The PDK used here is IHP SG13G2 with a modified .lib file: the timing, capacitance and power values were changed, while the .lef, .gds and wire RC files are unchanged. All results below are for the modified .lib, and differ from what the original PDK gives.

File: src/rtl/lsu_writeback.sv
// rtl/lsu_writeback.sv - load/store + writeback stage on an AXI4-Lite master; optional LSU_TIMEOUT_EN bus timeout
module lsu_writeback #(
    parameter int DATA_WIDTH = 32,
    parameter int ADDR_WIDTH = 32,
    parameter int TIMEOUT    = 255
) (
    input  logic                    clk,
    input  logic                    rstn,
    input  logic                    in_valid,
    output logic                    in_ready,
    input  logic [ADDR_WIDTH-1:0]   in_pc,
    input  logic [DATA_WIDTH-1:0]   in_alu_result,
    input  logic [DATA_WIDTH-1:0]   in_wdata,
    input  logic                    in_mem_read,
    input  logic                    in_mem_write,
    input  logic [1:0]              in_size,
    input  logic                    in_unsigned,
    input  logic [1:0]              in_result_src,
    input  logic [DATA_WIDTH-1:0]   in_csr_rdata,
    output logic                    out_valid,
    input  logic                    out_ready,
    output logic [DATA_WIDTH-1:0]   out_result,
    output logic [ADDR_WIDTH-1:0]   out_pc,
    output logic                    out_err,
    output logic [ADDR_WIDTH-1:0]   m_araddr,
    output logic                    m_arvalid,
    input  logic                    m_arready,
    input  logic [DATA_WIDTH-1:0]   m_rdata,
    input  logic [1:0]              m_rresp,
    input  logic                    m_rvalid,
    output logic                    m_rready,
    output logic [ADDR_WIDTH-1:0]   m_awaddr,
    output logic                    m_awvalid,
    input  logic                    m_awready,
    output logic [DATA_WIDTH-1:0]   m_wdata,
    output logic [DATA_WIDTH/8-1:0] m_wstrb,
    output logic                    m_wvalid,
    input  logic                    m_wready,
    input  logic [1:0]              m_bresp,
    input  logic                    m_bvalid,
    output logic                    m_bready
);
    localparam int NB   = DATA_WIDTH / 8;
    localparam int OFFW = $clog2(NB);

    localparam logic [2:0] S_IDLE = 3'd0;
    localparam logic [2:0] S_AR   = 3'd1;
    localparam logic [2:0] S_R    = 3'd2;
    localparam logic [2:0] S_AW_W = 3'd3;
    localparam logic [2:0] S_B    = 3'd4;
    localparam logic [2:0] S_DONE = 3'd5;

    logic [2:0]            state_q;
    logic                  started_q;
    logic [ADDR_WIDTH-1:0] pc_q;
    logic [DATA_WIDTH-1:0] alu_q, wdata_q, csr_q, load_q;
    logic [1:0]            size_q, src_q;
    logic                  uns_q, err_q, aw_pend_q, w_pend_q;

    logic                  misaligned;
    logic [OFFW-1:0]       offset;
    logic [DATA_WIDTH-1:0] shifted, ext_load, wdata_rep;
    logic [NB-1:0]         lane_mask;
    logic [ADDR_WIDTH-1:0] pc4;

    assign offset = alu_q[OFFW-1:0];
    assign pc4    = pc_q + ADDR_WIDTH'(4);

    // size=3 (set mask 7) is a dword; it cannot exist on a 32-bit bus at all
    assign misaligned = ((in_alu_result[2:0] & ((3'd1 << in_size) - 3'd1)) != 3'd0) ||
                        (in_size == 2'd3 && DATA_WIDTH == 32);

    assign shifted = m_rdata >> {offset, 3'b000};

    always_comb begin
        ext_load  = shifted;
        wdata_rep = wdata_q;
        lane_mask = {NB{1'b1}};
        case (size_q)
            2'd0: begin
                ext_load  = uns_q ? DATA_WIDTH'(shifted[7:0]) : DATA_WIDTH'($signed(shifted[7:0]));
                wdata_rep = {NB{wdata_q[7:0]}};
                lane_mask = NB'(1);
            end
            2'd1: begin
                ext_load  = uns_q ? DATA_WIDTH'(shifted[15:0]) : DATA_WIDTH'($signed(shifted[15:0]));
                wdata_rep = {(NB/2){wdata_q[15:0]}};
                lane_mask = NB'(3);
            end
            2'd2: begin
                ext_load  = uns_q ? DATA_WIDTH'(shifted[31:0]) : DATA_WIDTH'($signed(shifted[31:0]));
                wdata_rep = {(NB/4){wdata_q[31:0]}};
                lane_mask = NB'(15);
            end
            default: ;
        endcase
    end

    assign in_ready  = started_q && (state_q == S_IDLE);
    assign out_valid = (state_q == S_DONE);
    assign out_pc    = pc_q;
    assign out_err   = err_q;
    assign m_araddr  = ADDR_WIDTH'(alu_q);
    assign m_awaddr  = ADDR_WIDTH'(alu_q);
    assign m_arvalid = (state_q == S_AR);
    assign m_rready  = (state_q == S_R);
    assign m_awvalid = (state_q == S_AW_W) && aw_pend_q;
    assign m_wvalid  = (state_q == S_AW_W) && w_pend_q;
    assign m_wdata   = wdata_rep;
    assign m_wstrb   = (state_q == S_AW_W) ? (lane_mask << offset) : '0;
    assign m_bready  = (state_q == S_B);

    always_comb begin
        case (src_q)
            2'd0:    out_result = alu_q;
            2'd1:    out_result = load_q;
            2'd2:    out_result = DATA_WIDTH'(pc4);
            default: out_result = csr_q;
        endcase
    end

`ifdef LSU_TIMEOUT_EN
    logic [31:0] tmo_q;
    logic        busy, tmo_hit;
    assign busy    = (state_q == S_AR) || (state_q == S_R) || (state_q == S_AW_W) || (state_q == S_B);
    assign tmo_hit = busy && (tmo_q >= 32'(TIMEOUT - 1));

    always_ff @(posedge clk or negedge rstn) begin
        if (!rstn)       tmo_q <= '0;
        else if (!busy)  tmo_q <= '0;
        else             tmo_q <= tmo_q + 32'd1;
    end
`endif

    always_ff @(posedge clk or negedge rstn) begin
        if (!rstn) begin
            state_q   <= S_IDLE;
            started_q <= 1'b0;
            pc_q      <= '0;
            alu_q     <= '0;
            wdata_q   <= '0;
            csr_q     <= '0;
            load_q    <= '0;
            size_q    <= '0;
            src_q     <= '0;
            uns_q     <= 1'b0;
            err_q     <= 1'b0;
            aw_pend_q <= 1'b0;
            w_pend_q  <= 1'b0;
        end else begin
            started_q <= 1'b1;
`ifdef LSU_TIMEOUT_EN
            if (tmo_hit) begin
                state_q <= S_DONE;
                err_q   <= 1'b1;
                load_q  <= '0;
            end else
`endif
            case (state_q)
                S_IDLE: if (in_valid && in_ready) begin
                    pc_q      <= in_pc;
                    alu_q     <= in_alu_result;
                    wdata_q   <= in_wdata;
                    csr_q     <= in_csr_rdata;
                    size_q    <= in_size;
                    src_q     <= in_result_src;
                    uns_q     <= in_unsigned;
                    load_q    <= '0;
                    aw_pend_q <= 1'b1;
                    w_pend_q  <= 1'b1;
                    err_q     <= misaligned && (in_mem_read || in_mem_write);
                    if ((in_mem_read || in_mem_write) && misaligned) state_q <= S_DONE;
                    else if (in_mem_read)                            state_q <= S_AR;
                    else if (in_mem_write)                           state_q <= S_AW_W;
                    else                                             state_q <= S_DONE;
                end
                S_AR: if (m_arready) state_q <= S_R;
                S_R: if (m_rvalid) begin
                    err_q   <= (m_rresp != 2'b00);
                    load_q  <= (m_rresp != 2'b00) ? '0 : ext_load;
                    state_q <= S_DONE;
                end
                S_AW_W: begin
                    if (m_awready) aw_pend_q <= 1'b0;
                    if (m_wready)  w_pend_q  <= 1'b0;
                    if ((!aw_pend_q || m_awready) && (!w_pend_q || m_wready)) state_q <= S_B;
                end
                S_B: if (m_bvalid) begin
                    err_q   <= (m_bresp != 2'b00);
                    state_q <= S_DONE;
                end
                S_DONE: if (out_ready) state_q <= S_IDLE;
                default: state_q <= S_IDLE;
            endcase
        end
    end
endmodule

File: config.mk
export PLATFORM = ihp-sg13g2
export DESIGN_NAME = lsu_writeback
export DESIGN_NICKNAME = d
export VERILOG_FILES = /design/src/rtl/lsu_writeback.sv
export SDC_FILE = /design/constraint.sdc
export NUM_CORES = 1
export LEC_CHECK = 0
export CAP_MARGIN = 20
export CORE_UTILIZATION = 65
export DETAILED_ROUTE_END_ITERATION = 12
export DONT_BUFFER_PORTS = 1
export GPL_ROUTABILITY_DRIVEN = 0
export LIB_FILES = /design/modified/sg13g2_stdcell_typ_1p20V_25C.lib
export PLACE_DENSITY = 0.85
export SYNTH_ARGS = -nofsm -noshare
export SYNTH_HDL_FRONTEND = slang
export SYNTH_SLANG_ARGS = --single-unit
File: constraint.sdc
create_clock -name clk -period 2.6 [get_ports clk]
set_input_delay 0.52 -clock clk [delete_from_list [all_inputs] [get_ports clk]]
set_output_delay 0.52 -clock clk [all_outputs]
set_load 0.03 [all_outputs]
File: ihp-sg13g2_excerpts/config.mk
# Some lines of ihp-sg13g2/config.mk
# A value set with ?= is a default, which the design's own settings replace.
export DONT_USE_CELLS += \
sg13g2_lgcp_1 \
sg13g2_sighold \
sg13g2_slgcp_1 \
sg13g2_dfrbp_2
export MIN_ROUTING_LAYER    ?= Metal2
export MAX_ROUTING_LAYER    ?= Metal5
File: ihp-sg13g2_excerpts/tech.lef
# Some lines of ihp-sg13g2/lef/sg13g2_tech.lef
LAYER Metal2
  TYPE ROUTING ;
  DIRECTION VERTICAL ;
  PITCH 0.48 ;
  WIDTH 0.20 ;
END Metal2
LAYER Metal3
  TYPE ROUTING ;
  DIRECTION HORIZONTAL ;
  PITCH 0.42 ;
  WIDTH 0.20 ;
END Metal3
LAYER Metal4
  TYPE ROUTING ;
  DIRECTION VERTICAL ;
  PITCH 0.48 ;
  WIDTH 0.20 ;
END Metal4
LAYER Metal5
  TYPE ROUTING ;
  DIRECTION HORIZONTAL ;
  PITCH 0.42 ;
  WIDTH 0.20 ;
END Metal5
# Some lines of ihp-sg13g2/lef/sg13g2_stdcell.lef
SITE CoreSite
  CLASS CORE ;
  SIZE 0.48 BY 3.78 ;
END CoreSite
File: ihp-sg13g2_excerpts/setRC.tcl
# Some lines of ihp-sg13g2/setRC.tcl
# Resistance in kohm and capacitance in pF, per um of wire. Final timing uses extracted values instead.
set_layer_rc -layer Metal2 -resistance 2.53519E-03 -capacitance 1.69121E-04
set_layer_rc -layer Metal3 -resistance 1.54329E-03 -capacitance 1.82832E-04
set_layer_rc -layer Metal4 -resistance 6.31424E-04 -capacitance 1.66454E-04
set_layer_rc -layer Metal5 -resistance 6.84051E-04 -capacitance 8.57431E-05
set_wire_rc -signal -resistance 2.07259E-03 -capacitance 1.73072E-04
set_wire_rc -clock -resistance 2.48603E-03 -capacitance 1.44812E-04
File: ihp-sg13g2_excerpts/modified/cells.lib
/* modified .lib: these are not the original PDK's values */
/* An excerpt, not the whole library; the values are the modified ones that the flow read. It holds,
   for a selection of cell families, the type with the most instances after synthesis (run 1). Some
   cells of the worst setup path after layout (run 1) are included. Some of that path's arcs have
   their delay table, with only the index points near the path's slews and loads. The other tables
   are samples, cut to their first index points. Everything else is left out. */
/* /design/modified/sg13g2_stdcell_typ_1p20V_25C.lib (modified) */
library (sg13g2_stdcell_typ_1p20V_25C) {
  delay_model : table_lookup;
  capacitive_load_unit (1,pf);
  leakage_power_unit : "1pW";
  time_unit : "1ns";
  voltage_unit : "1V";
  nom_voltage : 1.2;
  power_lut_template (POWER_7x7ds1) {
    variable_1 : input_transition_time;
    variable_2 : total_output_net_capacitance;
  }
  lu_table_template (TIMING_DELAY_7x7ds1) {
    variable_1 : input_net_transition;
    variable_2 : total_output_net_capacitance;
  }
  power_lut_template (passive_POWER_7x1ds1) {
    variable_1 : input_transition_time;
  }
  cell (sg13g2_a22oi_1) {
    area : 10.8486;
    cell_leakage_power : 138.865;
    pin (Y) {
      direction : "output";
      function : "!((A1*A2)+(B1*B2))";
      timing () {
        related_pin : "A1";
        timing_sense : negative_unate;
        timing_type : combinational;
        cell_rise (TIMING_DELAY_7x7ds1) {
          index_1 ("0.0186, 0.0966, 0.174");
          index_2 ("0.001, 0.0234, 0.039");
          values ( \
            "0.0432602, 0.14844, 0.220593", \
            "0.0656224, 0.175085, 0.247536", \
            "0.0789204, 0.197263, 0.270362" \
          );
        }
      }
      internal_power () {
        related_pin : "B2";
        rise_power (POWER_7x7ds1) {
          index_1 ("0.0186, 0.0966");
          index_2 ("0.001, 0.0234");
          values ( \
            "0.00284514, 0.0031138", \
            "0.00255399, 0.00286519" \
          );
        }
      }
    }
    pin (A1) {
      direction : "input";
      capacitance : 0.00245185;
      rise_capacitance : 0.00243365;
      fall_capacitance : 0.00247005;
    }
    pin (A2) {
      direction : "input";
      capacitance : 0.0024456;
      rise_capacitance : 0.00248618;
      fall_capacitance : 0.00240502;
    }
    pin (B1) {
      direction : "input";
      capacitance : 0.00239992;
      rise_capacitance : 0.00250829;
      fall_capacitance : 0.00229155;
    }
    pin (B2) {
      direction : "input";
      capacitance : 0.00238216;
      rise_capacitance : 0.00243224;
      fall_capacitance : 0.00233208;
    }
  }
  cell (sg13g2_and2_1) {
    area : 9.072;
    cell_leakage_power : 216.048;
    pin (X) {
      direction : "output";
      function : "(A*B)";
      timing () {
        related_pin : "A";
        timing_sense : positive_unate;
        timing_type : combinational;
        cell_rise (TIMING_DELAY_7x7ds1) {
          index_1 ("0.0186, 0.0966");
          index_2 ("0.001, 0.0234, 0.039");
          values ( \
            "0.0669605, 0.136433, 0.180573", \
            "0.0994721, 0.169927, 0.213991" \
          );
        }
      }
    }
    pin (A) {
      direction : "input";
      capacitance : 0.0021866;
      rise_capacitance : 0.00218816;
      fall_capacitance : 0.00218504;
    }
    pin (B) {
      direction : "input";
      capacitance : 0.00218106;
      rise_capacitance : 0.00222697;
      fall_capacitance : 0.00213516;
    }
  }
  cell (sg13g2_buf_1) {
    area : 7.2576;
    cell_leakage_power : 176.507;
    pin (X) {
      direction : "output";
      function : "A";
    }
    pin (A) {
      direction : "input";
      capacitance : 0.00187861;
      rise_capacitance : 0.00190297;
      fall_capacitance : 0.00185426;
    }
  }
  cell (sg13g2_buf_2) {
    area : 9.072;
    pin (X) {
      direction : "output";
      function : "A";
      timing () {
        related_pin : "A";
        timing_sense : positive_unate;
        timing_type : combinational;
        cell_rise (TIMING_DELAY_7x7ds1) {
          index_1 ("0.0966, 0.174");
          index_2 ("0.001, 0.0468");
          values ( \
            "0.11408, 0.200962", \
            "0.143634, 0.232323" \
          );
        }
      }
    }
    pin (A) {
      direction : "input";
      capacitance : 0.00217399;
      rise_capacitance : 0.00221029;
      fall_capacitance : 0.00213768;
    }
  }
  cell (sg13g2_dfrbpq_1) {
    area : 48.9888;
    cell_leakage_power : 811.72;
    pin (Q) {
      direction : "output";
      function : "IQ";
      timing () {
        related_pin : "CLK";
        timing_sense : non_unate;
        timing_type : rising_edge;
        cell_rise (TIMING_DELAY_7x7ds1) {
          index_1 ("0.0186, 0.0966");
          index_2 ("0.039, 0.0648, 0.108");
          values ( \
            "0.28871, 0.367049, 0.49735", \
            "0.330416, 0.408364, 0.538751" \
          );
        }
      }
    }
    pin (CLK) {
      direction : "input";
      capacitance : 0.00282507;
      rise_capacitance : 0.00302874;
      fall_capacitance : 0.00258746;
      internal_power () {
        rise_power (passive_POWER_7x1ds1) {
          index_1 ("0.0186, 0.0966");
          values ( \
            "0.0173435, 0.016737" \
          );
        }
      }
    }
    pin (D) {
      direction : "input";
      capacitance : 0.00144801;
      rise_capacitance : 0.00143772;
      fall_capacitance : 0.00145831;
    }
    pin (RESET_B) {
      direction : "input";
      capacitance : 0.00518839;
      rise_capacitance : 0.00519852;
      fall_capacitance : 0.00517995;
    }
    ff (IQ,IQN) {
      clear : "RESET_B'";
      clocked_on : "CLK";
      next_state : "D";
    }
  }
  cell (sg13g2_inv_1) {
    area : 5.4432;
    cell_leakage_power : 101.435;
    pin (Y) {
      direction : "output";
      function : "!(A)";
      timing () {
        related_pin : "A";
        timing_sense : negative_unate;
        timing_type : combinational;
        cell_rise (TIMING_DELAY_7x7ds1) {
          index_1 ("0.0186, 0.0966, 0.174");
          index_2 ("0.001, 0.0234");
          values ( \
            "0.0168631, 0.0696155", \
            "0.0326634, 0.104451", \
            "0.0405566, 0.132045" \
          );
        }
      }
    }
    pin (A) {
      direction : "input";
      capacitance : 0.00321154;
      rise_capacitance : 0.0032695;
      fall_capacitance : 0.0031536;
    }
  }
  cell (sg13g2_mux2_1) {
    area : 18.144;
    cell_leakage_power : 236.485;
    pin (X) {
      direction : "output";
      function : "(!S*A0)+(S*A1)";
      timing () {
        related_pin : "A0";
        timing_sense : positive_unate;
        timing_type : combinational;
        cell_rise (TIMING_DELAY_7x7ds1) {
          index_1 ("0.0186, 0.0966, 0.174");
          index_2 ("0.001, 0.0234, 0.039");
          values ( \
            "0.074652, 0.141382, 0.183326", \
            "0.108209, 0.175254, 0.217289", \
            "0.131045, 0.198933, 0.241104" \
          );
        }
      }
      internal_power () {
        related_pin : "S";
        rise_power (POWER_7x7ds1) {
          index_1 ("0.0186, 0.0966, 0.174");
          index_2 ("0.001, 0.0234, 0.039");
          values ( \
            "0.0138875, 0.0144698, 0.0145119", \
            "0.0137477, 0.0143005, 0.0143898", \
            "0.0137, 0.0141444, 0.0142387" \
          );
        }
      }
    }
    pin (A0) {
      direction : "input";
      capacitance : 0.00236347;
      rise_capacitance : 0.00239956;
      fall_capacitance : 0.00232737;
    }
    pin (A1) {
      direction : "input";
      capacitance : 0.00245192;
      rise_capacitance : 0.00248787;
      fall_capacitance : 0.00241597;
    }
    pin (S) {
      direction : "input";
      capacitance : 0.00429276;
      rise_capacitance : 0.0043321;
      fall_capacitance : 0.00425343;
    }
  }
  cell (sg13g2_nand2_1) {
    area : 7.2576;
    cell_leakage_power : 134.055;
    pin (Y) {
      direction : "output";
      function : "!(A*B)";
    }
    pin (A) {
      direction : "input";
      capacitance : 0.00303023;
      rise_capacitance : 0.00307402;
      fall_capacitance : 0.00298643;
    }
    pin (B) {
      direction : "input";
      capacitance : 0.00312703;
      rise_capacitance : 0.00325083;
      fall_capacitance : 0.00300321;
    }
  }
  cell (sg13g2_nand4_1) {
    area : 10.8864;
    pin (Y) {
      direction : "output";
      function : "!(A*B*C*D)";
      timing () {
        related_pin : "B";
        timing_sense : negative_unate;
        timing_type : combinational;
        cell_fall (TIMING_DELAY_7x7ds1) {
          index_1 ("0.0966, 0.174, 0.3294");
          index_2 ("0.0234, 0.039");
          values ( \
            "0.205294, 0.295036", \
            "0.227464, 0.317866", \
            "0.267784, 0.36196" \
          );
        }
      }
    }
    pin (A) {
      direction : "input";
      capacitance : 0.00301458;
      rise_capacitance : 0.00304759;
      fall_capacitance : 0.00298156;
    }
    pin (B) {
      direction : "input";
      capacitance : 0.00316086;
      rise_capacitance : 0.00326233;
      fall_capacitance : 0.00305937;
    }
    pin (C) {
      direction : "input";
      capacitance : 0.00318052;
      rise_capacitance : 0.00329534;
      fall_capacitance : 0.00306571;
    }
    pin (D) {
      direction : "input";
      capacitance : 0.00314931;
      rise_capacitance : 0.00327733;
      fall_capacitance : 0.00302129;
    }
  }
  cell (sg13g2_nor2_1) {
    area : 7.2576;
    cell_leakage_power : 106.971;
    pin (Y) {
      direction : "output";
      function : "!(A+B)";
    }
    pin (A) {
      direction : "input";
      capacitance : 0.00291905;
      rise_capacitance : 0.00289169;
      fall_capacitance : 0.00294641;
    }
    pin (B) {
      direction : "input";
      capacitance : 0.0028023;
      rise_capacitance : 0.00287306;
      fall_capacitance : 0.00273153;
    }
  }
  cell (sg13g2_nor4_1) {
    area : 10.8864;
    pin (Y) {
      direction : "output";
      function : "!(A+B+C+D)";
      timing () {
        related_pin : "D";
        timing_sense : negative_unate;
        timing_type : combinational;
        cell_rise (TIMING_DELAY_7x7ds1) {
          index_1 ("0.0966, 0.174, 0.3294");
          index_2 ("0.001, 0.0234");
          values ( \
            "0.0804219, 0.307574", \
            "0.0963791, 0.33034", \
            "0.119472, 0.378785" \
          );
        }
      }
    }
    pin (A) {
      direction : "input";
      capacitance : 0.00286728;
      rise_capacitance : 0.0028343;
      fall_capacitance : 0.00290025;
    }
    pin (B) {
      direction : "input";
      capacitance : 0.00288288;
      rise_capacitance : 0.00287412;
      fall_capacitance : 0.00289164;
    }
    pin (C) {
      direction : "input";
      capacitance : 0.00285344;
      rise_capacitance : 0.00286672;
      fall_capacitance : 0.00284014;
    }
    pin (D) {
      direction : "input";
      capacitance : 0.00271929;
      rise_capacitance : 0.00280748;
      fall_capacitance : 0.0026311;
    }
  }
  cell (sg13g2_o21ai_1) {
    area : 9.072;
    cell_leakage_power : 127.906;
    pin (Y) {
      direction : "output";
      function : "!((A1+A2)*B1)";
      timing () {
        related_pin : "A2";
        timing_sense : negative_unate;
        timing_type : combinational;
        cell_rise (TIMING_DELAY_7x7ds1) {
          index_1 ("0.0186, 0.0966, 0.174");
          index_2 ("0.001, 0.0234");
          values ( \
            "0.0707654, 0.2618", \
            "0.106356, 0.30491", \
            "0.131336, 0.347022" \
          );
        }
      }
    }
    pin (A1) {
      direction : "input";
      capacitance : 0.00337155;
      rise_capacitance : 0.00346418;
      fall_capacitance : 0.00327892;
    }
    pin (A2) {
      direction : "input";
      capacitance : 0.0033406;
      rise_capacitance : 0.00352754;
      fall_capacitance : 0.00315366;
    }
    pin (B1) {
      direction : "input";
      capacitance : 0.00320963;
      rise_capacitance : 0.00329962;
      fall_capacitance : 0.00311964;
    }
  }
  cell (sg13g2_or2_1) {
    area : 9.072;
    cell_leakage_power : 172.343;
    pin (X) {
      direction : "output";
      function : "(A+B)";
    }
    pin (A) {
      direction : "input";
      capacitance : 0.00298719;
      rise_capacitance : 0.00297575;
      fall_capacitance : 0.00299861;
    }
    pin (B) {
      direction : "input";
      capacitance : 0.00277952;
      rise_capacitance : 0.00284224;
      fall_capacitance : 0.00271678;
    }
  }
  cell (sg13g2_or3_1) {
    area : 12.7008;
    pin (X) {
      direction : "output";
      function : "(A+B+C)";
      timing () {
        related_pin : "B";
        timing_sense : positive_unate;
        timing_type : combinational;
        cell_fall (TIMING_DELAY_7x7ds1) {
          index_1 ("0.174, 0.3294");
          index_2 ("0.039, 0.0648");
          values ( \
            "0.27788, 0.334363", \
            "0.311896, 0.368889" \
          );
        }
      }
    }
    pin (A) {
      direction : "input";
      capacitance : 0.00313902;
      rise_capacitance : 0.00315182;
      fall_capacitance : 0.00312623;
    }
    pin (B) {
      direction : "input";
      capacitance : 0.00305843;
      rise_capacitance : 0.0031029;
      fall_capacitance : 0.00301396;
    }
    pin (C) {
      direction : "input";
      capacitance : 0.00290773;
      rise_capacitance : 0.00302426;
      fall_capacitance : 0.0027912;
    }
  }
  cell (sg13g2_tiehi) {
    area : 7.2576;
    cell_leakage_power : 89.4218;
    pin (L_HI) {
      direction : "output";
      function : "1";
    }
  }
  cell (sg13g2_xnor2_1) {
    area : 14.5152;
    cell_leakage_power : 225.93;
    pin (Y) {
      direction : "output";
      function : "!(A^B)";
      timing () {
        related_pin : "B";
        timing_sense : non_unate;
        timing_type : combinational;
        cell_fall (TIMING_DELAY_7x7ds1) {
          index_1 ("0.0186, 0.0966, 0.174");
          index_2 ("0.001, 0.0234");
          values ( \
            "0.0417193, 0.137047", \
            "0.0675306, 0.173567", \
            "0.0833229, 0.204682" \
          );
        }
      }
    }
    pin (A) {
      direction : "input";
      capacitance : 0.00556557;
      rise_capacitance : 0.00559843;
      fall_capacitance : 0.00553271;
    }
    pin (B) {
      direction : "input";
      capacitance : 0.00503743;
      rise_capacitance : 0.00505851;
      fall_capacitance : 0.00501634;
    }
  }
}
Results with the modified .lib:
Yosys cells after proc, flatten, opt, wreduce, memory -nomap -nowiden
Cells that the tools add are included.
{"block": "word_totals", "ff_bits": 172, "in_bits": 180, "output_inout_bits": 172, "word_cells": 93}
{"block": "op_classes", "n_reduce_logical": 27, "n_shift": 3, "muxes": 30, "bitwise": 1, "addsub": 2, "n_eq_ne": 17}
{"operator": "$pmux W32 S2", "n": 3}
{"operator": "$mux W32", "n": 5}
{"operator": "$pmux W32 S3", "n": 1}
{"operator": "$add A32 B3 Y32 const B", "n": 1}
{"operator": "$shr A32 B5 Y32", "n": 1}
{"operator": "$mux W3", "n": 9}
{"operator": "$pmux W3 S6", "n": 1}
{"operator": "$reduce_and A3 Y1", "n": 3}
{"operator": "$ne A2 B1 Y1 const B", "n": 4}
{"operator": "$ne A2 B2 Y1 const B", "n": 4}
{"operator": "$pmux W4 S2", "n": 1}
{"operator": "$reduce_bool A2 Y1", "n": 4}
{"operator": "$eq A3 B2 Y1 const B", "n": 2}
{"operator": "$eq A3 B3 Y1 const B", "n": 2}
{"operator": "$logic_and A1 B1 Y1", "n": 6}
{"operator": "$mux W1", "n": 6}
{"operator": "$reduce_and A6 Y1", "n": 1}
{"operator": "$reduce_bool A3 Y1", "n": 2}
{"operator": "$eq A2 B1 Y1 const B", "n": 2}
{"operator": "$eq A2 B2 Y1 const B", "n": 2}
{"operator": "$logic_not A2 Y1", "n": 2}
{"operator": "$logic_or A1 B1 Y1", "n": 4}
{"operator": "$mux W4", "n": 1}
{"operator": "$pmux W1 S2", "n": 2}
{"operator": "10 further kinds", "n": 11}

Logic depth before layout (Yosys ltp)
Gate-level depths: netlist (run 1).
{"block": "logic_depth", "word_depth": 9, "mapped_depth": 9, "ltp_nobuf": 5}

Worst setup path after synthesis (run 1)
No wires, ideal clock.
{"block": "synth_path", "path_type": "flip-flop to output port", "from": "register pc_q[4] (netlist: out_pc[4])", "to": "output out_result[25]", "slack_ns": 0.643, "path_stages_with_launch": 9, "path_buffers": 3, "arrival_ns": 1.437, "t_required_ns": 2.080, "cell_sequence": "dfrbpq_1 -> buf_8 -> nand4_1 -> or3_1 -> buf_8 -> buf_16 -> nor3_2 -> xnor2_1 -> o21ai_1"}
{"block": "synth_via", "elab_chain_cells": 2}
{"item": "start, declared", "line_no": "55", "rtl": "logic [ADDR_WIDTH-1:0] pc_q;"}
{"item": "start signal, assigned", "line_no": "161", "rtl": "pc_q <= in_pc;"}
{"item": "$add A32 B3 Y32", "line_no": "67", "rtl": "assign pc4 = pc_q + ADDR_WIDTH'(4);"}
{"item": "$pmux W32 S3", "line_no": "114", "rtl": "case (src_q)"}
{"item": "end, declared", "line_no": "22", "rtl": "output logic [DATA_WIDTH-1:0] out_result,"}
Every way passes these cells.

Final worst setup path (run 1)
{"block": "layout_path", "from": "register pc_q[12] (netlist: out_pc[12])", "to": "output out_result[24]"}
Same word-level chain as after synthesis.

Cells and area after synthesis (run 1), for the excerpt's cell types
{"cell_type": "mux2_1", "n": 185, "total_area_um2": 3356.6}
{"cell_type": "dfrbpq_1", "n": 172, "total_area_um2": 8426.1}
{"cell_type": "a22oi_1", "n": 62, "total_area_um2": 672.6}
{"cell_type": "buf_1", "n": 62, "total_area_um2": 450.0}
{"cell_type": "nand2_1", "n": 48, "total_area_um2": 348.4}
{"cell_type": "o21ai_1", "n": 42, "total_area_um2": 381.0}
{"cell_type": "buf_2", "n": 33, "total_area_um2": 299.4}
{"cell_type": "inv_1", "n": 33, "total_area_um2": 179.6}
{"cell_type": "xnor2_1", "n": 20, "total_area_um2": 290.3}
{"cell_type": "nor2_1", "n": 15, "total_area_um2": 108.9}
{"cell_type": "and2_1", "n": 11, "total_area_um2": 99.8}
{"cell_type": "nand4_1", "n": 9, "total_area_um2": 98.0}
{"cell_type": "nor4_1", "n": 5, "total_area_um2": 54.4}
{"cell_type": "or2_1", "n": 4, "total_area_um2": 36.3}
{"cell_type": "or3_1", "n": 3, "total_area_um2": 38.1}
{"cell_type": "tiehi", "n": 1, "total_area_um2": 7.3}
{"cell_type": "types not in the excerpt (21)", "n": 141, "total_area_um2": 2159.1}
{"cell_type": "all cells", "n": 846, "total_area_um2": 17005.8}

Cell delays on the worst setup path of the routed design (run 1)
Loads are pin plus wire capacitance. Wire resistance can move a delay away from a plain table lookup.
{"block": "layout_path_start", "path_type": "flip-flop to output port", "launch_clk_at_ns": 0.4308}
{"cell_type": "dfrbpq_1", "arc": "CLK -> Q", "edges": "rise -> rise", "wire_delay_in_ns": 0.0000, "input_slew_ns": 0.0314, "output_load_pF": 0.0636, "arc_delay_ns": 0.3698, "t_out_ns": 0.8006}
{"cell_type": "nand4_1", "arc": "B -> Y", "edges": "rise -> fall", "wire_delay_in_ns": 0.0005, "input_slew_ns": 0.2847, "output_load_pF": 0.0254, "arc_delay_ns": 0.2682, "t_out_ns": 1.0692}
{"cell_type": "or3_1", "arc": "B -> X", "edges": "fall -> fall", "wire_delay_in_ns": 0.0005, "input_slew_ns": 0.2327, "output_load_pF": 0.0424, "arc_delay_ns": 0.2977, "t_out_ns": 1.3674}
{"cell_type": "nor4_1", "arc": "D -> Y", "edges": "fall -> rise", "wire_delay_in_ns": 0.0007, "input_slew_ns": 0.1411, "output_load_pF": 0.0082, "arc_delay_ns": 0.1639, "t_out_ns": 1.5321}
{"cell_type": "xnor2_1", "arc": "B -> Y", "edges": "rise -> fall", "wire_delay_in_ns": 0.0001, "input_slew_ns": 0.1688, "output_load_pF": 0.0074, "arc_delay_ns": 0.1164, "t_out_ns": 1.6485}
{"cell_type": "o21ai_1", "arc": "A2 -> Y", "edges": "fall -> rise", "wire_delay_in_ns": 0.0001, "input_slew_ns": 0.0856, "output_load_pF": 0.0040, "arc_delay_ns": 0.1282, "t_out_ns": 1.7768}
{"cell_type": "buf_2", "arc": "A -> X", "edges": "rise -> rise", "wire_delay_in_ns": 0.0000, "input_slew_ns": 0.1041, "output_load_pF": 0.0373, "arc_delay_ns": 0.1853, "t_out_ns": 1.9621}
{"block": "layout_capture", "arrival_ns": 1.9630, "t_required_ns": 2.0800, "slack_ns": 0.1170}

Results with the modified .lib:
==> results.json, run 1 <==
{
  "status": "finished with violations",
  "violations": "fanout limit",
  "yosysWarnings": 1,
  "hpwlAfterDp_um": 30290,
  "numCtsBuffers": 49,
  "yosysTopAreaCell": "dfrbpq_1",
  "ys_seq_area_share_pct": 49.55,
  "drive_gt1_share_pct": 10.45,
  "clock_tree.root_cell": "buf_8",
  "worstSetupEndpoint": "out_result[24]",
  "grt_pass1_wl_um": 55220,
  "clk_latency_ns": 0.44,
  "worstReg2RegStart": "state_q[0]$_DFFE_PN0P_",
  "leakage_nw": 908.6,
  "regArea_um2": 8435,
  "die_area_um2": 38710,
  "worst_pin_slew_ns": 0.5106,
  "regToRegEndpoint": "wdata_q[9]$_DFFE_PN0P_",
  "nWellTaps": 0,
  "vias": 6741,
  "clock-sinks": 172,
  "wl_um": 38370,
  "skew_ns": 0.009364,
  "drv_slew": 0,
  "htreeDepth": 5,
  "ir_worst_vdd_mv": 16.46,
  "die_h_um": 196.8,
  "first_iter_violations": 655,
  "area_growth_pct": 6.518,
  "yosysUniqueCellTypes": 37,
  "overflow": 0,
  "cp_max_fo": 8,
  "p_per_area_nw_per_um2": 946.0,
  "min_period_over_period_pct": 95.50,
  "avgSynthCellArea_um2": 20.10,
  "syn-cell-area_um2": 17010,
  "nFillCells": 1074,
  "setup_violations": 0,
  "fin_cells": 880,
  "worstRegToRegCells": 7,
  "hold_viol": 0,
  "drtPass1Iterations": 5,
  "syn-num-nets": 1026,
  "grt_pass1_vias": 6723,
  "multi_input_area_um2": 7105,
  "ios": 352,
  "max-cap-violations": 0,
  "grt_max_degree": 173,
  "end_kind": "output pin",
  "startpoint_type": "flip-flop",
  "synthCells": 846,
  "arrival_ns": 1.96,
  "yosysTopAreaCellShare_pct": 49.55,
  "antenna_cells": 0,
  "core_um2": 25600,
  "startpoint": "out_pc[12]$_DFFE_PN0P_",
  "critical_path_required_ns": 2.08,
  "max-clock-path-buffers": 3,
  "dp_cells": 816,
  "track_usage_pct": 12.81,
  "cts_tree": "done",
  "routedWlPerCell_um": 43.60,
  "portBuffers": 0,
  "cts_hold_buf": 0,
  "ant_nets": 0,
  "grt_setup_unrepaired": "no",
  "fin_crit_ns": 2.483,
  "synth_seq_cells": 172,
  "power_mw": 17.14,
  "fanout_violations": 1,
  "synthTopCellsByArea": "dfrbpq_1, mux2_1, a22oi_1, mux4_1, buf_1",
  "max_freq_mhz": 402.7,
  "die_w_um": 196.8,
  "start_util_pct": 66.43,
  "drc": 0,
  "vias_per_cell": 7.660,
  "crit_type": "reg -> out",
  "finalSetupTns_ns": 0,
  "hold_path_class": "in -> reg",
  "layout.nets": 1050,
  "maxSlewHeadroom_pct": 79.64,
  "clk_pin_slew_ns": 0.03,
  "floorplan.rows": 42,
  "rrSetupSlack_ns": 0.69,
  "post-route-util_pct": 70.76,
  "antenna_found_initial": 0
}
==> final cells by class <==
class	count	area share (%)
Sequential cell	172	46.56
Inverter	34	1.032
Tie cell	1	0.04006
Multi-Input combinational cell	518	39.22
Clock buffer	61	9.264
Timing Repair Buffer	94	3.886
==> per-layer routing <==
layer   vias up  track usage, %  routed length, um
Metal2     3304           31.52              19000
Metal5        -               0                  0
Metal1     3175               -                  -
Metal4        0          0.2177               1702
Metal3      262           20.68              17670
==> cell usage in the layout (no fill, tap or decap), types with 3 or more instances in the layout <==
| cell | count |
|---|---|
| nand2b_1 | 8 |
| o21ai_1 | 42 |
| a22oi_1 | 62 |
| xnor2_1 | 20 |
| nor2b_1 | 13 |
| a221oi_1 | 4 |
| buf_1 | 82 |
| mux2_1 | 185 |
| buf_4 | 12 |
| dfrbpq_2 | 5 |
| xor2_1 | 5 |
| nor3_1 | 13 |
| inv_1 | 33 |
| a21oi_1 | 21 |
| nand3b_1 | 4 |
| nor2_1 | 15 |
| mux4_1 | 13 |
| nor3_2 | 8 |
| nor4_1 | 5 |
| dfrbpq_1 | 167 |
| or2_1 | 4 |
| buf_16 | 16 |
| and4_1 | 3 |
| and2_1 | 11 |
| nand4_1 | 9 |
| or4_1 | 3 |
| nand3_1 | 12 |
| buf_2 | 12 |
| buf_8 | 33 |
| nand2_1 | 48 |
==> flip-flops by register name, summed over array words and instances, names as in the netlist, 2 cells and up <==
name,count
m_araddr,32
csr_q,32
size_q,2
src_q,2
state_q,3
wdata_q,32
load_q,32
out_pc,32
==> per-stage QoR <==
stage / hold slack, ns / setup slack [ns] / instance area, um2
4_1_cts: 0.1327 / 0.05775 / 18090
3_5_place_dp: 0.2950 / 0.4406 / 16410
6_report: 0.1530 / 0.1170 / 18120
5_1_grt: 0.1185 / 0.009106 / 18120
2_1_floorplan: 0.2753 / 0.6431 / 17010
3_3_place_gp: 0.2868 / 0.5314 / 16410
==> worst max-delay path, cell delays in order (launching register included) <==
cell and delay, ns:
dfrbpq_1 0.37, nand4_1 0.27, or3_1 0.30, nor4_1 0.16, xnor2_1 0.12, o21ai_1 0.13, buf_2 0.19
==> power by group <==
group / internal, mW / switching, mW / total (mW)
clock network: 2.21 / 0.813 / 3.02
logic: 2.40 / 2.25 / 4.64
registers: 8.03 / 1.45 / 9.48
==> logic make-up after synthesis <==
group	share of synthesized area [%]
other	0.04268
multiplexers	22.77
AND/OR/NAND/NOR	9.122
AO/OA/AOI/OAI	7.732
XOR/XNOR	2.134
buffers and inverters	8.653
flip-flops	49.55
==> cell usage after synthesis, drive strengths merged <==
| master | instances |
|---|---|
| a21o | 1 |
| a21oi | 21 |
| a221oi | 4 |
| a22oi | 62 |
| and2 | 11 |
| and3 | 2 |
| and4 | 3 |
| buf | 121 |
| dfrbpq | 172 |
| inv | 34 |
| mux2 | 186 |
| mux4 | 13 |
| nand2 | 48 |
| nand2b | 8 |
| nand3 | 12 |
| nand3b | 4 |
| nand4 | 9 |
| nor2 | 15 |
| nor2b | 14 |
| nor3 | 21 |
| nor4 | 7 |
| o21ai | 42 |
| or2 | 4 |
| or3 | 3 |
| or4 | 3 |
| tiehi | 1 |
| xnor2 | 20 |
| xor2 | 5 |
==> worst min path at each step <==
stage | start | end | slack, ns | cells after the start
detailed placement | aw_pend_q$_DFFE_PN0P_ | aw_pend_q$_DFFE_PN0P_ | 0.30 | 2
floorplan | load_q[7]$_DFFE_PN0P_ | load_q[7]$_DFFE_PN0P_ | 0.28 | 2
finish | m_awready | aw_pend_q$_DFFE_PN0P_ | 0.15 | 1
global route | m_wready | w_pend_q$_DFFE_PN0P_ | 0.12 | 1
CTS | m_awready | aw_pend_q$_DFFE_PN0P_ | 0.13 | 1
global placement | w_pend_q$_DFFE_PN0P_ | w_pend_q$_DFFE_PN0P_ | 0.29 | 2
==> repair_timing <==
action / CTS / global route
setup endpoints to repair: 2 / 3
resized for setup: 3 / 3
setup buffers: 0 / 3
pin swaps: 0 / 3
gates cloned: 0 / 0
No activity file was read; power rests on OpenSTA's default activity.
==> inputs of run 2 (changes only) <==
--- a/config.mk
+++ b/config.mk
@@ -6,12 +6,13 @@
 export NUM_CORES = 1
 export LEC_CHECK = 0
 export CAP_MARGIN = 20
-export CORE_UTILIZATION = 65
+export CORE_UTILIZATION = 42
 export DETAILED_ROUTE_END_ITERATION = 12
 export DONT_BUFFER_PORTS = 1
 export GPL_ROUTABILITY_DRIVEN = 0
 export LIB_FILES = /design/modified/sg13g2_stdcell_typ_1p20V_25C.lib
-export PLACE_DENSITY = 0.85
+export MAX_ROUTING_LAYER = Metal4
+export SLEW_MARGIN = 5
 export SYNTH_ARGS = -nofsm -noshare
 export SYNTH_HDL_FRONTEND = slang
 export SYNTH_SLANG_ARGS = --single-unit
Results with the modified .lib:
==> run 2 against run 1 <==
  * The run still ends with fanout limit unresolved
  * Total power decreased by 0.37%
  * Critical endpoint is now out_result[26]
  * Critical path type unchanged
  * Count of clock-buffer cells in the layout unchanged
  * Routed wire length up 4.0%
  * Hold slack worse by 0.0011 ns
  * Highest routed layer unchanged
  * Sequential power shrank 0.5%
  * Utilization shrank 25 points
  * Sequential share of layout area about the same
  * Die area increased by 44%
  * First-iteration DRC count fell by 37%
==> results.json, run 2 (same netlist as run 1, synthesis figures left out) <==
{
  "layout.nets": 1049,
  "fin_crit_ns": 2.445,
  "grt_pass1_vias": 6825,
  "critical_path_required_ns": 2.08,
  "vias": 6433,
  "crit_path_max_incr_delay_ns": 0.33,
  "die_h_um": 236.2,
  "end_kind": "output pin",
  "portBuffers": 0,
  "clk_latency_ns": 0.44,
  "startpoint": "out_pc[16]$_DFFE_PN0P_",
  "htreeDepth": 5,
  "antenna_cells": 0,
  "startpoint_type": "flip-flop",
  "wl_um": 39910,
  "worst_pin_slew_ns": 0.4984,
  "die_area_um2": 55810,
  "numCtsBuffers": 49,
  "ios": 352,
  "most-common-layout-cells": "mux2_1, dfrbpq_1, buf_1",
  "die_w_um": 236.2,
  "ant_nets": 0,
  "vias_per_cell": 7.319,
  "cp_cell_sequence": "nand4_1, buf_1, or3_1, nor4_1, xnor2_1, o21ai_1, buf_2",
  "violations": "fanout limit",
  "hpwlAfterDp_um": 31510,
  "nWellTaps": 0,
  "nFillCells": 2217,
  "max-clock-path-buffers": 3,
  "fanout_violations": 1,
  "clock_tree.root_cell": "buf_8",
  "floorplan.rows": 52,
  "mostFrequentLayoutCell": "mux2_1",
  "drc": 0,
  "core_um2": 39440,
  "overflow": 0,
  "ir_worst_vdd_mv": 11.91,
  "cts_hold_buf": 0,
  "drtPass1Iterations": 5,
  "antenna_found_initial": 0,
  "worst-path-buf-inv": 2,
  "min_period_over_period_pct": 94.04,
  "grt_pass1_wl_um": 56060,
  "power_mw": 17.08,
  "regToRegEndpoint": "m_araddr[27]$_DFFE_PN0P_",
  "p_per_area_nw_per_um2": 942.6,
  "crit_type": "reg -> out",
  "area_growth_pct": 6.508,
  "worstSetupEndpoint": "out_result[26]",
  "arrival_ns": 1.93,
  "crit_cells": 7,
  "drive_gt1_share_pct": 10.47,
  "rrSetupSlack_ns": 0.70,
  "drv_slew": 0,
  "worstReg2RegStart": "state_q[0]$_DFFE_PN0P_",
  "clk_pin_slew_ns": 0.04,
  "clock-sinks": 172,
  "crit_slowest_cell": "dfrbpq_1",
  "track_usage_pct": 12.70,
  "crit_family": "simple AND/OR/NAND/NOR gates",
  "grt_setup_unrepaired": "no",
  "worstRegToRegCells": 7,
  "start_util_pct": 43.13,
  "max-cap-violations": 0,
  "first_iter_violations": 415,
  "routedWlPerCell_um": 45.40,
  "skew_ns": 0.006476,
  "maxSlewHeadroom_pct": 80.12,
  "setup_violations": 0,
  "hold_viol": 0,
  "grt_max_degree": 173,
  "cts_tree": "done",
  "max_freq_mhz": 409.0,
  "finalSetupTns_ns": 0,
  "cp_max_fo": 8,
  "hold_path_class": "in -> reg",
  "leakage_nw": 2219,
  "status": "finished with violations"
}
[run 2: timing repair]
item	4_1_cts	5_1_grt
pin swaps	1	2
endpoints found under the setup margin	5	8
setup buffers	1	5
resized for setup	1	6
[run 2: worst reg2reg max path: cells and delay by family, from the launching register on]
| kind | cells | stage delay, ns |
|---|---|---|
| buffers and inverters | 3 | 0.72 |
| flip-flops | 1 | 0.26 |
| multiplexers | 1 | 0.17 |
| AND/OR/NAND/NOR | 3 | 0.63 |
[run 2: routing by layer]
metal | vias to the layer above | global-route usage, % | wire length [um]
Metal4 | 0 | 0.2966 | 1329
Metal1 | 3167 | - | -
Metal5 | - | - | 0
Metal3 | 155 | 16.31 | 19920
Metal2 | 3111 | 20.55 | 18660
[run 2: area by class of cell]
type | count | area [um2] | area share, %
Multi-Input combinational cell | 518 | 7103 | 39.21
Inverter | 34 | 186.9 | 1.032
Clock buffer | 61 | 1678 | 9.265
Tie cell | 1 | 7.258 | 0.04006
Sequential cell | 172 | 8435 | 46.56
Timing Repair Buffer | 93 | 704.0 | 3.886
[run 2: power by group]
part	internal, mW	total, mW	switching (mW)
clock	2.21	3.05	0.843
sequential	8.03	9.43	1.41
combinational	2.39	4.59	2.20
total	12.6	17.1	4.45
[run 2: through the flow]
step	area, um2	hold WS, ns	setup slack [ns]	instances	util, %
3_5_place_dp	16380	0.2939	0.4179	812	41.52
3_3_place_gp	16380	0.2882	0.4423	812	41.52
5_1_grt	18120	0.1129	0.01770	879	45.93
6_report	18120	0.1519	0.1549	879	45.93
4_1_cts	18060	0.1172	0.02555	874	45.80
2_1_floorplan	17010	0.2753	0.6431	846	-
[run 2: worst min path at each step]
stage | start | endpoint | slack (ns) | cells after the start
after global placement | w_pend_q$_DFFE_PN0P_ | w_pend_q$_DFFE_PN0P_ | 0.29 | 2
after floorplan | load_q[7]$_DFFE_PN0P_ | load_q[7]$_DFFE_PN0P_ | 0.28 | 2
after global routing | m_wready | w_pend_q$_DFFE_PN0P_ | 0.11 | 1
after detailed placement | w_pend_q$_DFFE_PN0P_ | w_pend_q$_DFFE_PN0P_ | 0.29 | 2
final | m_awready | aw_pend_q$_DFFE_PN0P_ | 0.15 | 1
after CTS | m_awready | aw_pend_q$_DFFE_PN0P_ | 0.12 | 1
==> inputs of run 3 (changes only) <==
==> constraint.sdc (replaced) <==
create_clock -name clk -period 2.35 [get_ports clk]
set_input_delay 0.47 -clock clk [delete_from_list [all_inputs] [get_ports clk]]
set_output_delay 0.47 -clock clk [all_outputs]
set_load 0.03 [all_outputs]
Results with the modified .lib:
==> run 3 against run 2 <==
  * The run still ends with fanout limit unresolved
  * Highest routed layer unchanged
  * Largest power group unchanged
  * Die area stayed put
  * Via count shrank 0.72%
  * First-iteration DRC count decreased by 14%
==> results.json, run 3 (same netlist as run 1, synthesis figures left out) <==
{
  "grt_pass1_vias": 6844,
  "overflow": 0,
  "switchingPower_mw": 4.948,
  "max_freq_mhz": 448.2,
  "grt_setup_unrepaired": "yes",
  "core_um2": 39440,
  "max-cap-violations": 0,
  "cp_common_cell": "buf_2",
  "clock_tree.root_cell": "buf_8",
  "drc": 0,
  "cp_cell_sequence": "nand4_1, buf_2, or3_2, nor4_1, xnor2_1, o21ai_1, buf_2",
  "area_growth_pct": 7.969,
  "crit_path_max_incr_delay_ns": 0.28,
  "clk_latency_ns": 0.44,
  "min_period_over_period_pct": 94.94,
  "floorplan.rows": 52,
  "numCtsBuffers": 49,
  "start_util_pct": 43.13,
  "grt_util_metal3_pct": 15.97,
  "worst_pin_slew_ns": 0.5098,
  "gr-usage-metal4_pct": 0.3668,
  "design_area_um2": 18360,
  "drive_gt1_share_pct": 12.82,
  "arrival_ns": 1.76,
  "clk_pin_slew_ns": 0.03,
  "antenna_found_initial": 0,
  "drv_slew": 0,
  "nWellTaps": 0,
  "clockPowerShare_pct": 17.7,
  "p_per_area_nw_per_um2": 1035,
  "most-common-layout-cells": "mux2_1, dfrbpq_1, buf_1",
  "setup_violations": 0,
  "fin_crit_ns": 2.231,
  "hold_viol": 0,
  "htreeDepth": 5,
  "power_mw": 19.01,
  "finalSetupTns_ns": 0,
  "wl_um": 40050,
  "placed_cell_area_um2": 16480,
  "ant_nets": 0,
  "leakage_nw": 2192,
  "mostFrequentLayoutCell": "mux2_1",
  "crit_family": "simple AND/OR/NAND/NOR gates",
  "ios": 352,
  "routedWlPerCell_um": 44.25,
  "antenna_cells": 0,
  "seqPwrFrac_pct": 54.6,
  "hold_path_class": "in -> reg",
  "portBuffers": 0,
  "busiest_layer": "Metal2",
  "worst-path-buf-inv": 2,
  "metal2_usage_pct": 21.04,
  "startpoint_type": "flip-flop",
  "power.internal_mw": 14.06,
  "skew_ns": 0.004032,
  "die_w_um": 236.2,
  "max-clock-path-buffers": 3,
  "hpwlAfterDp_um": 31720,
  "critical_path_required_ns": 1.88,
  "vias": 6387,
  "power_frac_comb_pct": 27.6,
  "swShare_pct": 26.03,
  "clock-sinks": 172,
  "ir_worst_vdd_mv": 9.743,
  "grt_pass1_wl_um": 56470,
  "first_iter_violations": 356,
  "die_area_um2": 55810,
  "end_kind": "output pin",
  "nFillCells": 2237,
  "fanout_violations": 1,
  "crit_type": "reg -> out",
  "cts_tree": "done",
  "crit_slowest_cell": "dfrbpq_2",
  "timing.final.ws_setup_ns": 0.1189,
  "track_usage_pct": 12.74,
  "dp_slack_ns": 0.3349,
  "layout.nets": 1075,
  "violations": "fanout limit",
  "cp_max_fo": 8,
  "die_h_um": 236.2,
  "status": "finished with violations",
  "vias_per_cell": 7.057,
  "drtPass1Iterations": 4,
  "cts_hold_buf": 0,
  "grt_max_degree": 173,
  "maxSlewHeadroom_pct": 79.67
}
run 3: through the flow:
stage | hold WS, ns | cells | util [%]
2_1_floorplan | 0.2753 | 846 | -
3_3_place_gp | 0.2891 | 824 | 41.79
3_5_place_dp | 0.2940 | 824 | 41.79
4_1_cts | 0.07975 | 891 | 46.18
5_1_grt | 0.06841 | 905 | 46.56
6_report | 0.1082 | 905 | 46.56
run 3: power by group through the flow:
stage	combinational (mW)	sequential, mW	clock [mW]
after global placement	5.22	10.4	0
after detailed placement	5.24	10.4	0
after floorplan	5.01	9.81	0
final	5.25	10.4	3.37
after global routing	5.61	10.5	3.53
after CTS	5.27	10.4	3.40
run 3: path summary, 6_finish.rpt:
check	startpoint	endpoint	slack, ns	cells after the start
setup / recovery	out_pc[15]$_DFFE_PN0P_	out_result[21]	0.12	7
setup reg to reg	state_q[0]$_DFFE_PN0P_	m_araddr[18]$_DFFE_PN0P_	0.66	7
hold reg to reg	load_q[0]$_DFFE_PN0P_	load_q[0]$_DFFE_PN0P_	0.31	2
min in group asynchronous	rstn	wdata_q[18]$_DFFE_PN0P_	0.16	0
max in group asynchronous	rstn	load_q[22]$_DFFE_PN0P_	2.01	0
hold / removal	m_wready	w_pend_q$_DFFE_PN0P_	0.11	1
run 3: repair_timing:
item                                    CTS  global route
endpoints found under the setup margin   10            21
setup buffers                             6            14
resized for setup                         4            18
pin swaps                                 2             5
hold endpoints to repair                  0             0
run 3: final cells by class:
class / count / area (um2) / area share, %
sequential: 172 / 8444 / 45.98
multi-input combinational: 518 / 7122 / 38.78
clock buffer: 61 / 1678 / 9.139
timing repair buffer: 119 / 925.3 / 5.039
inverter: 34 / 186.9 / 1.018
tie: 1 / 7.258 / 0.03952
run 3: layer usage:
metal / up-vias / wire length [um]
Metal5: - / 0
Metal4: 0 / 908
Metal3: 95 / 19580
Metal2: 3074 / 19560
Metal1: 3218 / -
run 3: worst reg2reg max path, stage by stage (launching register included):
cell and delay [ns]:
dfrbpq_1 0.26, nor2_1 0.10, and2_1 0.21, nand2_1 0.24
buf_2 0.23, buf_2 0.18, buf_1 0.18, mux2_1 0.16
